File: src/rtl/fifo_pkg.sv
// Shared read/write-side FIFO constants: default data and counter widths, fixed read latency.
// Latency: n/a (constants only).
// Backpressure: n/a.
package fifo_pkg;
    localparam int DATA_WIDTH_DEF = 8;
    localparam int CNT_WIDTH_DEF  = 16;
    localparam int READ_LATENCY   = 1;
endpackage

File: src/rtl/skid_buf2.sv
// Two-entry in-order buffer; dout is always the oldest entry.
// Latency: push visible on dout the cycle after; push and pop may coincide.
// Backpressure: caller must not push when full without a same-cycle pop.
module skid_buf2 #(
    parameter int WIDTH = 8
) (
    input  logic             clk,
    input  logic             rst,
    input  logic             push,
    input  logic [WIDTH-1:0] din,
    input  logic             pop,
    output logic [WIDTH-1:0] dout,
    output logic [1:0]       occ
);
    logic [WIDTH-1:0] ent0;
    logic [WIDTH-1:0] ent1;

    assign dout = ent0;

    always_ff @(posedge clk) begin
        if (rst) begin
            occ  <= 2'd0;
            ent0 <= '0;
            ent1 <= '0;
        end else begin
            case ({push, pop})
                2'b10: begin
                    if (occ == 2'd0) ent0 <= din;
                    else             ent1 <= din;
                    occ <= occ + 2'd1;
                end
                2'b01: begin
                    ent0 <= ent1;
                    occ  <= occ - 2'd1;
                end
                2'b11: begin
                    // Head leaves; incoming word goes behind whatever remains.
                    if (occ == 2'd2) begin
                        ent0 <= ent1;
                        ent1 <= din;
                    end else begin
                        ent0 <= din;
                    end
                end
                default: ;
            endcase
        end
    end
endmodule

File: src/rtl/fifo_read_drainer.sv
// Pops the FIFO read port and re-presents words as a framed valid/ready stream.
// Latency: 2 cycles from pop to m_valid; sustains 1 word/cycle unstalled.
// Backpressure: pops only when the 2-entry buffer has room, so at most 2 words leave the FIFO while stalled.
module fifo_read_drainer
    import fifo_pkg::*;
#(
    parameter int DATA_WIDTH = DATA_WIDTH_DEF,
    parameter int PKT_LEN    = 4,
    parameter int CNT_WIDTH  = CNT_WIDTH_DEF
) (
    input  logic                  rclk,
    input  logic                  rrst,
    input  logic                  enable,
    input  logic                  fifo_empty,
    output logic                  fifo_r_en,
    input  logic [DATA_WIDTH-1:0] fifo_r_data,
    output logic                  m_valid,
    input  logic                  m_ready,
    output logic [DATA_WIDTH-1:0] m_data,
    output logic                  m_last,
    output logic [CNT_WIDTH-1:0]  word_count,
    output logic [CNT_WIDTH-1:0]  pkt_count
);
    localparam logic [7:0] LAST_IDX = 8'(PKT_LEN - 1);

    logic [1:0]              occ;
    logic [READ_LATENCY-1:0] inflight;
    logic [2:0]              committed;
    logic                    pop;
    logic [7:0]              beat_idx;

    assign pop       = m_valid & m_ready;
    assign committed = {1'b0, occ} + 3'(inflight);
    // A slot freed by this cycle's pop may be refilled by a read issued in the same cycle.
    assign fifo_r_en = enable & ~fifo_empty & ~rrst &
                       ((committed < 3'd2) | ((committed == 3'd2) & pop));
    assign m_valid   = (occ != 2'd0);
    assign m_last    = m_valid & (beat_idx == LAST_IDX);

    skid_buf2 #(
        .WIDTH (DATA_WIDTH)
    ) u_buf (
        .clk  (rclk),
        .rst  (rrst),
        .push (inflight[0]),
        .din  (fifo_r_data),
        .pop  (pop),
        .dout (m_data),
        .occ  (occ)
    );

    always_ff @(posedge rclk) begin
        if (rrst) begin
            inflight   <= '0;
            beat_idx   <= 8'd0;
            word_count <= '0;
            pkt_count  <= '0;
        end else begin
            inflight <= fifo_r_en;
            if (pop) begin
                word_count <= word_count + 1'b1;
                if (beat_idx == LAST_IDX) begin
                    beat_idx  <= 8'd0;
                    pkt_count <= pkt_count + 1'b1;
                end else begin
                    beat_idx <= beat_idx + 8'd1;
                end
            end
        end
    end
endmodule

File: config.mk
export PLATFORM = ihp-sg13g2
export DESIGN_NAME = fifo_read_drainer
export DESIGN_NICKNAME = d
export VERILOG_FILES = /design/src/rtl/fifo_pkg.sv /design/src/rtl/skid_buf2.sv /design/src/rtl/fifo_read_drainer.sv
export SDC_FILE = /design/constraint.sdc
export NUM_CORES = 1
export LEC_CHECK = 0
export BUFFER_PORTS_ARGS = -buffer_cell sg13g2_buf_2
export CAP_MARGIN = 20
export CORE_MARGIN = 25
export CORE_UTILIZATION = 25
export CTS_CLUSTER_SIZE = 5
export DETAILED_ROUTE_END_ITERATION = 16
export HOLD_SLACK_MARGIN = 0.1
export SLEW_MARGIN = 30
export SYNTH_ARGS = -nofsm -noshare
export SYNTH_HDL_FRONTEND = slang
export SYNTH_SLANG_ARGS = --single-unit
File: constraint.sdc
create_clock -name rclk -period 1.18 [get_ports rclk]
set_input_delay 0.177 -clock rclk [delete_from_list [all_inputs] [get_ports rclk]]
set_output_delay 0.177 -clock rclk [all_outputs]
set_load 0.005 [all_outputs]
==> flow_summary.ini, run 1 <==
[placed_design]
placed_cells = 488
io_buffers = 55
gp_congestion = 0.483
hpwl_um = 9080
pre_cts_ws_ps = -39.9

[setup_path]
worstPathCellList = nor4_2 -> nand3_1 -> buf_2 -> nor2_2 -> buf_2
r2r.worst_path.cells = 7
cp_slowest_cell = dfrbpq_1
cp_max_fo = 4
crit_path_end = m_last
crit_buf_inv = 2
cpMostUsedCell = buf_2
rr_endpoint = pkt_count[3]
critical_path_depth = 5
crit_family = simple AND/OR/NAND/NOR gates
rr_startpoint = beat_idx[4]
criticalPathCategory = reg2out
end_kind = output pin
critPathRequiredTime_ps = 1000
critical-path-max-stage-delay_ps = 220
startpoint_type = flop
worstSetupStartpoint = beat_idx[4]
critPathArrivalTime_ps = 1040
rrSetupSlack_ps = -30

[status]
outcome = complete, but fails checks
failed_checks = fanout limit, setup timing

[die]
coreArea_um2 = 22200
die_area_um2 = 40500
io-pin-count = 56
num_rows = 39
die_h_um = 201
start_util = 0.258
nWellTaps = 0
die_w_um = 201

[grt]
grt_use_metal4 = 0
grt_max_degree = 17
overflow = 0
grt_pass1_vias = 2903
grt.metal2_usage = 0.0990
grt_antenna_before_repair = 0
grtUsagemetal3 = 0.0683
grt_usage = 0.0410
grt_pass1_wl_um = 18500
busiest_layer = Metal2

[synthesis]
yosysMostFrequentCell = dfrbpq_1
syn_area_per_cell_um2 = 16.8
synthDominantCellAreaShare = 0.505
synth_compound_area_frac = 0.0817
synth_seq_cells = 59
synthXorXnorAreaFrac = 0.0558
yosys_warnings = 1
yosysTopAreaCell = dfrbpq_1
ys.flop_type = dfrbpq_1
syn-cell-area_um2 = 5730
netlist_top_cells_area = dfrbpq_1 (50%), mux2_1 (5.4%), nor2_1 (5.3%)
synth-simple-area-share = 0.243
ys_top_cells_by_count = dfrbpq_1 (59), nor2_1 (42), o21ai_1 (26), inv_1 (23), a21oi_1 (22)
synthCells = 341
synthDistinctLibCells = 30
muxShareOfSynthArea = 0.0538
ys_seq_area_frac = 0.505
synth_comb_area_leader = simple AND/OR/NAND/NOR gates

[finish]
finalNonFillerCells = 541
drive_gt1_frac = 0.205
nNetsFinal = 551
num_antenna_cells = 0
area_delta_synth_final_pct = 39.9
nFillCells = 1448

[clock_tree]
clk_pin_slew_ps = 30
numCtsBuffers = 17
cts_root_buf = buf_8
clock_path_buffers = 2
insertion_delay_ps = 290
htreeDepth = 4
cts_tree = done
cts_sinks = 59

[sta]
min_period_ps = 1220
finalMaxSlewViolations = 0
skew_ps = 2.41
tightest_slew_ps = 228
fmax_mhz = 822
rsz0062_at_grt = yes
drv_fanout = 1
fin_ws_ps = -36.6
hold_viol = 0
period_share = 1.03
setup-violations-final = 2
slew_headroom = 0.909

[pwr]
peakVddDrop_uv = 14600
power_density_nw_per_um2 = 739
cellLeakagePower_uw = 0.925

[detailed_routing]
drc = 0
finalWirelength_um = 12000
drtIter0Drc = 83
vias_per_cell = 5.18
drt-wirelength-per-cell_um = 22.2
first_pass_iters = 4
ant_nets = 0
vias = 2803

[worst_hold_path]
worstHoldPathType = in2reg

[run]
drv_cap = 0
## layer usage
layer | vias up | share of wire | wire, um
Metal1 | 1544 | - | -
Metal5 | - | 0 | 0
Metal4 | 0 | 0.0095 | 114
Metal2 | 1229 | 0.55 | 6570
Metal3 | 30 | 0.44 | 5340
## registers in the layout (all words and copies together) (netlist names)
signal,flops
inflight,1
pkt_count,16
word_count,16
beat_idx,8
u_buf.occ,2
u_buf.ent1,8
u_buf.dout,8
## logic make-up (layout without fill, tap and decap cells)
| group | Yosys count | count (layout) |
|---|---|---|
| simple gates | 146 | 146 |
| mux | 17 | 17 |
| buf+inv | 45 | 187 |
| other cells | 1 | 59 |
| flops | 59 | 59 |
| compound gates | 51 | 51 |
| xor+xnor | 22 | 22 |
## cells in the final DEF, fill, tap and decap left out
cell type       n
buf_1          70
buf_2          62
tiehi          59
dfrbpq_1       53
nor2_1         41
inv_1          28
o21ai_1        26
a21oi_1        21
nand2_1        18
xnor2_1        17
mux2_1         17
buf_16         16
nand3_1        13
nor2b_1        11
nand4_1         8
nor3_2          8
nor4_2          7
and2_1          7
nor3_1          6
dfrbpq_2        6
xor2_1          5
or2_1           5
nor4_1          5
dlygate4sd3_1   5
or3_1           4
buf_4           4
or2_2           3
nand3b_1        3
or4_1           3
a22oi_1         3
buf_8           2
nor2_2          1
a21oi_2         1
nand2_2         1
and4_1          1
and3_1          1
## stage by stage
step	TNS, ps	power [uW]	hold WS, ps	cell area, um2	utilization
final	-71.0	5920	137	8010	0.361
after detailed placement	-107	3070	295	6850	0.308
after global placement	-27.2	3070	289	6850	0.308
after global routing	-495	6110	134	8010	0.361
after CTS	-82.9	5950	126	7820	0.352
after floorplan	0	2970	238	6150	-
## repair_timing
item / 4_1_cts / 5_1_grt
setup endpoints to repair: 7 / 40
cloned: 0 / 0
pin swaps: 7 / 15
hold endpoints to repair: 4 / 1
hold buffers: 5 / 1
resized for setup: 11 / 12
setup buffers: 7 / 22
## cell type report
type	instances	area, um2	share of cell area
inverter	23	125	0.0156
clock buffer	17	749	0.0935
clock inverter	5	27.2	0.00340
timing repair buffer	142	1230	0.154
multi-input combinational	236	2550	0.318
tie	59	428	0.0534
sequential	59	2900	0.362
## tightest hold or removal path, delay by kind of cell
kind,cells,cell delay [ps]
AND/OR/NAND/NOR,1,70
AO/OA/AOI/OAI,1,50
buffers and inverters,2,100
## report_power, final
group	internal, uW	switching [uW]
Sequential	2770	17.0
Combinational	125	177
Clock	2040	794
Total	4930	988
## worst min path at each step
stage | depth (start not counted) | start | end | slack (ps)
final | 4 | fifo_r_data[6] | u_buf.ent1[6] | 140
after global routing | 4 | fifo_r_data[6] | u_buf.ent1[6] | 130
after CTS | 4 | fifo_r_data[6] | u_buf.ent1[6] | 130
after detailed placement | 2 | u_buf.ent1[6] | u_buf.ent1[6] | 290
after global placement | 2 | u_buf.ent1[6] | u_buf.ent1[6] | 290
after floorplan | 1 | fifo_empty | inflight | 240
No activity file was read; power rests on OpenSTA's default activity.
==> run 2, diff against run 1 <==
--- a/config.mk
+++ b/config.mk
@@ -5,14 +5,16 @@
 export SDC_FILE = /design/constraint.sdc
 export NUM_CORES = 1
 export LEC_CHECK = 0
-export BUFFER_PORTS_ARGS = -buffer_cell sg13g2_buf_2
 export CAP_MARGIN = 20
 export CORE_MARGIN = 25
 export CORE_UTILIZATION = 25
+export CTS_BUF_LIST = sg13g2_buf_16
 export CTS_CLUSTER_SIZE = 5
 export DETAILED_ROUTE_END_ITERATION = 16
+export DONT_BUFFER_PORTS = 1
 export HOLD_SLACK_MARGIN = 0.1
 export SLEW_MARGIN = 30
 export SYNTH_ARGS = -nofsm -noshare
 export SYNTH_HDL_FRONTEND = slang
+export SYNTH_HIERARCHICAL = 1
 export SYNTH_SLANG_ARGS = --single-unit
==> flow_summary.ini, run 2 <==
[setup_path]
rr_endpoint = word_count[0]
rr_startpoint = u_buf/occ[1]
cp_max_fo = 8
startpoint_type = flop
rrSetupSlack_ps = 50
critPathRequiredTime_ps = 1270
end_kind = flop
r2r.worst_path.cells = 5
critPathArrivalTime_ps = 1220
criticalPathCategory = reg2reg

[synthesis]
synthCells = 305
synth_compound_area_frac = 0.0508
ys_seq_area_frac = 0.529
ys.flop_type = dfrbpq_1
synthDistinctLibCells = 32
synthDominantCellAreaShare = 0.529
syn_area_per_cell_um2 = 17.9
synth-simple-area-share = 0.239
yosysTopAreaCell = dfrbpq_1
syn-cell-area_um2 = 5460
yosys_warnings = 4
netlist_top_cells_area = dfrbpq_1 (53%), xor2_1 (8.2%), nor2_1 (6.9%)
ys_top_cells_by_count = dfrbpq_1 (59), nor2_1 (52), xor2_1 (31), nand2_1 (15), and2_1 (13)
muxShareOfSynthArea = 0.0299
yosysMostFrequentCell = dfrbpq_1
synthXorXnorAreaFrac = 0.106
synth_comb_area_leader = simple AND/OR/NAND/NOR gates
synth_seq_cells = 59

[finish]
reg_top3 = pkt_count x16, word_count x16
layout_common_cells = tiehi (59), dfrbpq_1 (57), nor2_1 (52), buf_1 (45), xor2_1 (31)
area_delta_synth_final_pct = 29.0
num_antenna_cells = 0
finalNonFillerCells = 424
layout_commonest_cell = tiehi
nFillCells = 1362
drive_gt1_frac = 0.0920
nNetsFinal = 434

[detailed_routing]
drtIter0Drc = 107
first_pass_iters = 4
drc = 0
ant_nets = 0
vias = 2258
finalWirelength_um = 10100
vias_per_cell = 5.33
drt-wirelength-per-cell_um = 23.9

[clock_tree]
hold_buffers = 3
clk_pin_slew_ps = 20
numCtsBuffers = 17
cts_root_buf = buf_16
htreeDepth = 4
cts_tree = done
insertion_delay_ps = 210
cts_sinks = 59
clock_path_buffers = 2

[sta]
hold_viol = 0
tightest_slew_ps = 271
setup-violations-final = 0
tns_ps = 0
slew_headroom = 0.892
finalMaxSlewViolations = 0
drv_fanout = 1
min_period_ps = 1130
skew_ps = 3.49
rsz0062_at_grt = yes
period_share = 0.954
fmax_mhz = 888

[pwr]
cellInternalPower_uw = 5340
cellLeakagePower_uw = 0.917
power_density_nw_per_um2 = 933
peakVddDrop_uv = 12300
clock_power_share = 0.435
comb_power_share = 0.098
power.share.sequential = 0.467
p_sw_uw = 1230
p_sw_frac = 0.187

[die]
die_w_um = 198
nWellTaps = 0
num_rows = 38
start_util = 0.259
io-pin-count = 56
die_area_um2 = 39100
die_h_um = 198
coreArea_um2 = 21100

[placed_design]
placed_cells = 394
gp_congestion = 0.492
hpwl_um = 7750
io_buffers = 0

[status]
failed_checks = fanout limit
outcome = complete, but fails checks

[grt]
grt_max_degree = 61
grt_pass1_wl_um = 15800
grt_pass1_vias = 2346
grt_antenna_before_repair = 0
overflow = 0
grt_usage = 0.0367

[worst_hold_path]
min_to = u_buf/ent1[5]
worstHoldPathType = in2reg
hp-start = rrst
whs_path_depth = 1

[run]
drv_cap = 0
==> run 2: cell count changes in the layout (fill, tap and decap cells not counted), moves of 7 or more <==
cell | before | now
o21ai_1 | 26 | 6
nor2_1 | 41 | 52
xor2_1 | 5 | 31
nor3_2 | 8 | 1
a21oi_1 | 21 | 8
mux2_1 | 17 | 9
inv_1 | 28 | 12
xnor2_1 | 17 | 9
buf_2 | 62 | 2
buf_1 | 70 | 45
a221oi_1 | 0 | 7
==> run 2: what timing repair did <==
| action | CTS | global route |
|---|---|---|
| pin swaps | 2 | 9 |
| endpoints found under the setup margin | 9 | 32 |
| resized for setup | 2 | 12 |
| setup buffers | 1 | 5 |
| endpoints found under the hold margin | 37 | 15 |
==> run 2: power groups by stage <==
stage,clock [uW],sequential [uW],combinational [uW]
2_1_floorplan,0,3080,427
3_3_place_gp,0,3090,576
3_5_place_dp,0,3100,588
4_1_cts,2920,3070,617
5_1_grt,3010,3090,716
6_report,2860,3070,641
==> run 2: how the worst max path moves through the flow <==
stage                            start             to  depth (start not counted)
after floorplan           u_buf/occ[0]  u_buf/ent1[4]                          8
after global placement    u_buf/occ[0]  u_buf/ent1[7]                          7
after detailed placement       m_ready   pkt_count[9]                          6
after CTS                 u_buf/occ[0]  u_buf/ent1[0]                          7
after global routing      u_buf/occ[0]  u_buf/ent1[2]                          7
final                     u_buf/occ[1]  word_count[0]                          5
==> run 2: cell families (layout without fill, tap and decap cells) <==
logic type,after synthesis,count (layout)
and+or+nand+nor,146,146
DFF,59,59
xor gates and xnor gates,40,40
AOI/OAI and AO/OA,25,25
buffers and inverters,24,86
muxes,9,9
other,2,59
==> run 2: stage by stage <==
step | utilization | setup WS [ps] | total power [uW] | hold slack (ps) | instance area (um2)
after floorplan | - | 17.1 | 3500 | 274 | 5880
final | 0.334 | 54.1 | 6570 | 30.7 | 7050
after CTS | 0.329 | 16.8 | 6610 | 30.6 | 6930
after global placement | 0.288 | 13.1 | 3670 | 261 | 6070
after detailed placement | 0.288 | -9.27 | 3680 | 262 | 6070
after global routing | 0.334 | -17.3 | 6820 | 42.5 | 7050
==> run 2: per-layer routing <==
layer   wire (um)  vias up  GRT usage
Metal1          -     1252          -
Metal2       5950      996     0.0961
Metal3       4170       10     0.0552
Metal4         22        0          0
Metal5          0        -          0
==> run 2: cell type report <==
class                   instances  area (um2)  share of cell area
flip-flops and latches         59        2890               0.411
multi-input cells             220        2370               0.336
clock buffers                  17         771               0.109
repair buffers                 55         503              0.0713
tie cells                      59         428              0.0608
inverters                       9        56.2             0.00798
clock inverters                 5        27.2             0.00386
==> run 2: worst max-delay path, stage by stage, from the launching register on <==
cell           delay [ps]
dfrbpq_2              180
o21ai_1               170
buf_8                 140
xor2_1                100
nor2_1                 40
dlygate4sd3_1         370
==> run 3, diff against run 2 <==
--- a/config.mk
+++ b/config.mk
@@ -6,6 +6,8 @@
 export NUM_CORES = 1
 export LEC_CHECK = 0
 export CAP_MARGIN = 20
+export CELL_PAD_IN_SITES_DETAIL_PLACEMENT = 1
+export CELL_PAD_IN_SITES_GLOBAL_PLACEMENT = 1
 export CORE_MARGIN = 25
 export CORE_UTILIZATION = 25
 export CTS_BUF_LIST = sg13g2_buf_16
@@ -13,6 +15,7 @@
 export DETAILED_ROUTE_END_ITERATION = 16
 export DONT_BUFFER_PORTS = 1
 export HOLD_SLACK_MARGIN = 0.1
+export PLACE_DENSITY_LB_ADDON = 0.1
 export SLEW_MARGIN = 30
 export SYNTH_ARGS = -nofsm -noshare
 export SYNTH_HDL_FRONTEND = slang
==> flow_summary.ini, run 3 (same netlist as run 2, synthesis figures left out) <==
[status]
outcome = complete, but fails checks
failed_checks = fanout limit

[detailed_routing]
drt-wirelength-per-cell_um = 25.8
vias_per_cell = 5.30
vias = 2333
drtIter0Drc = 88
first_pass_iters = 4
drc = 0
finalWirelength_um = 11400
ant_nets = 0

[grt]
overflow = 0
grt_pass1_vias = 2488
grt_pass1_wl_um = 17100
grt_max_degree = 61
grt_antenna_before_repair = 0
grt_usage = 0.0406

[clock_tree]
clk_pin_slew_ps = 20
cts_tree = done
cts_sinks = 59
cts_root_buf = buf_16
insertion_delay_ps = 220
clock_path_buffers = 2
htreeDepth = 4
numCtsBuffers = 17

[pwr]
cellInternalPower_uw = 5400
power_density_nw_per_um2 = 921
p_total_uw = 6660
cellLeakagePower_uw = 0.874
clock_power_share = 0.431
comb_power_share = 0.109
p_sw_frac = 0.189
peakVddDrop_uv = 6700
p_sw_uw = 1260
power.share.sequential = 0.460

[setup_path]
cp_max_fo = 7
crit_family = simple AND/OR/NAND/NOR gates
crit_buf_inv = 2
worstPathCellList = nand4_1 -> nor4_2 -> buf_8 -> buf_1 -> nand4_1 -> xor2_1 -> nor2_1
cpMostUsedCell = nand4_1
cp_slowest_cell = dfrbpq_1
critPathArrivalTime_ps = 1230
criticalPathCategory = reg2reg
end_kind = flop
critPathRequiredTime_ps = 1280
critical-path-max-stage-delay_ps = 180
startpoint_type = flop

[finish]
num_antenna_cells = 0
nNetsFinal = 450
area_delta_synth_final_pct = 32.5
finalNonFillerCells = 440
layout_commonest_cell = tiehi
reg_top3 = pkt_count x16, word_count x16
design_area_um2 = 7230
nFillCells = 1469
drive_gt1_frac = 0.109
layout_common_cells = tiehi (59), dfrbpq_1 (56), nor2_1 (52), buf_1 (49), xor2_1 (31)

[sta]
drv_fanout = 2
fmax_mhz = 882
holdWs_ps = 91.6
min_period_ps = 1130
hold_viol = 0
skew_ps = 7.60
rsz0062_at_grt = yes
period_share = 0.961
tightest_slew_ps = 251
finalMaxSlewViolations = 0
tns_ps = 0
slew_headroom = 0.900
setup-violations-final = 0

[placed_design]
gp_congestion = 0.494
place_area_um2 = 6170
io_buffers = 0
hpwl_um = 8050
placed_cells = 399

[die]
die_h_um = 198
io-pin-count = 56
num_rows = 38
die_w_um = 198
start_util = 0.259
coreArea_um2 = 21100
die_area_um2 = 39100
nWellTaps = 0

[run]
drv_cap = 0

[worst_hold_path]
worstHoldPathType = in2reg
[run 3: cell count changes in the layout (fill, tap and decap cells not counted), sizes merged]
cell	change
buf	+15
dlygate4sd3	+1
[run 3: what timing repair did]
action                     CTS  global route
cloned                       0             0
setup buffers                0            14
pin swaps                    0            19
resized for setup            1            11
hold endpoints to repair    57            54
hold buffers                 4             2
setup endpoints to repair    1            30
[run 3: routing by layer]
| layer | vias to the layer above | GRT usage | wire length, um |
|---|---|---|---|
| Metal1 | 1291 | - | - |
| Metal2 | 1030 | 0.0986 | 6150 |
| Metal3 | 12 | 0.0672 | 5180 |
| Metal4 | 0 | 0 | 28 |
| Metal5 | - | 0 | 0 |
[run 3: worst register-to-register path, stage by stage, from the launching register on]
cell and delay (ps):
dfrbpq_1 180, nand4_1 150, nor4_2 180, buf_8 130
buf_1 80, nand4_1 130, xor2_1 120, nor2_1 50
[run 3: path summary, 6_finish.rpt]
check                                    from             to  slack, ps  depth (start not counted)
worst max-delay path             pkt_count[2]   pkt_count[8]         50                          7
worst min-delay path                     rrst  u_buf/dout[4]         90                          3
worst max register to register   pkt_count[2]   pkt_count[8]         50                          7
worst min register to register  u_buf/dout[2]  u_buf/dout[2]        320                          2
[run 3: stage by stage]
stage	worst slack (ps)	utilization
2_1_floorplan	17.1	-
3_3_place_gp	33.9	0.292
3_5_place_dp	4.10	0.292
4_1_cts	7.75	0.333
5_1_grt	-62.1	0.343
6_report	45.6	0.343
[run 3: power groups by stage]
stage | combinational (uW) | clock [uW] | sequential, uW
CTS | 719 | 2950 | 3070
detailed placement | 680 | 0 | 3090
global placement | 680 | 0 | 3090
global route | 827 | 3070 | 3090
finish | 726 | 2870 | 3060
floorplan | 427 | 0 | 3080
[run 3: final cells by class]
| class | instances | area (um2) | area share |
|---|---|---|---|
| sequential | 59 | 2900 | 0.400 |
| multi-input combinational | 220 | 2350 | 0.325 |
| clock buffer | 17 | 771 | 0.107 |
| timing repair buffer | 71 | 706 | 0.0976 |
| tie | 59 | 428 | 0.0592 |
| inverter | 9 | 54.4 | 0.00753 |
| clock inverter | 5 | 27.2 | 0.00376 |
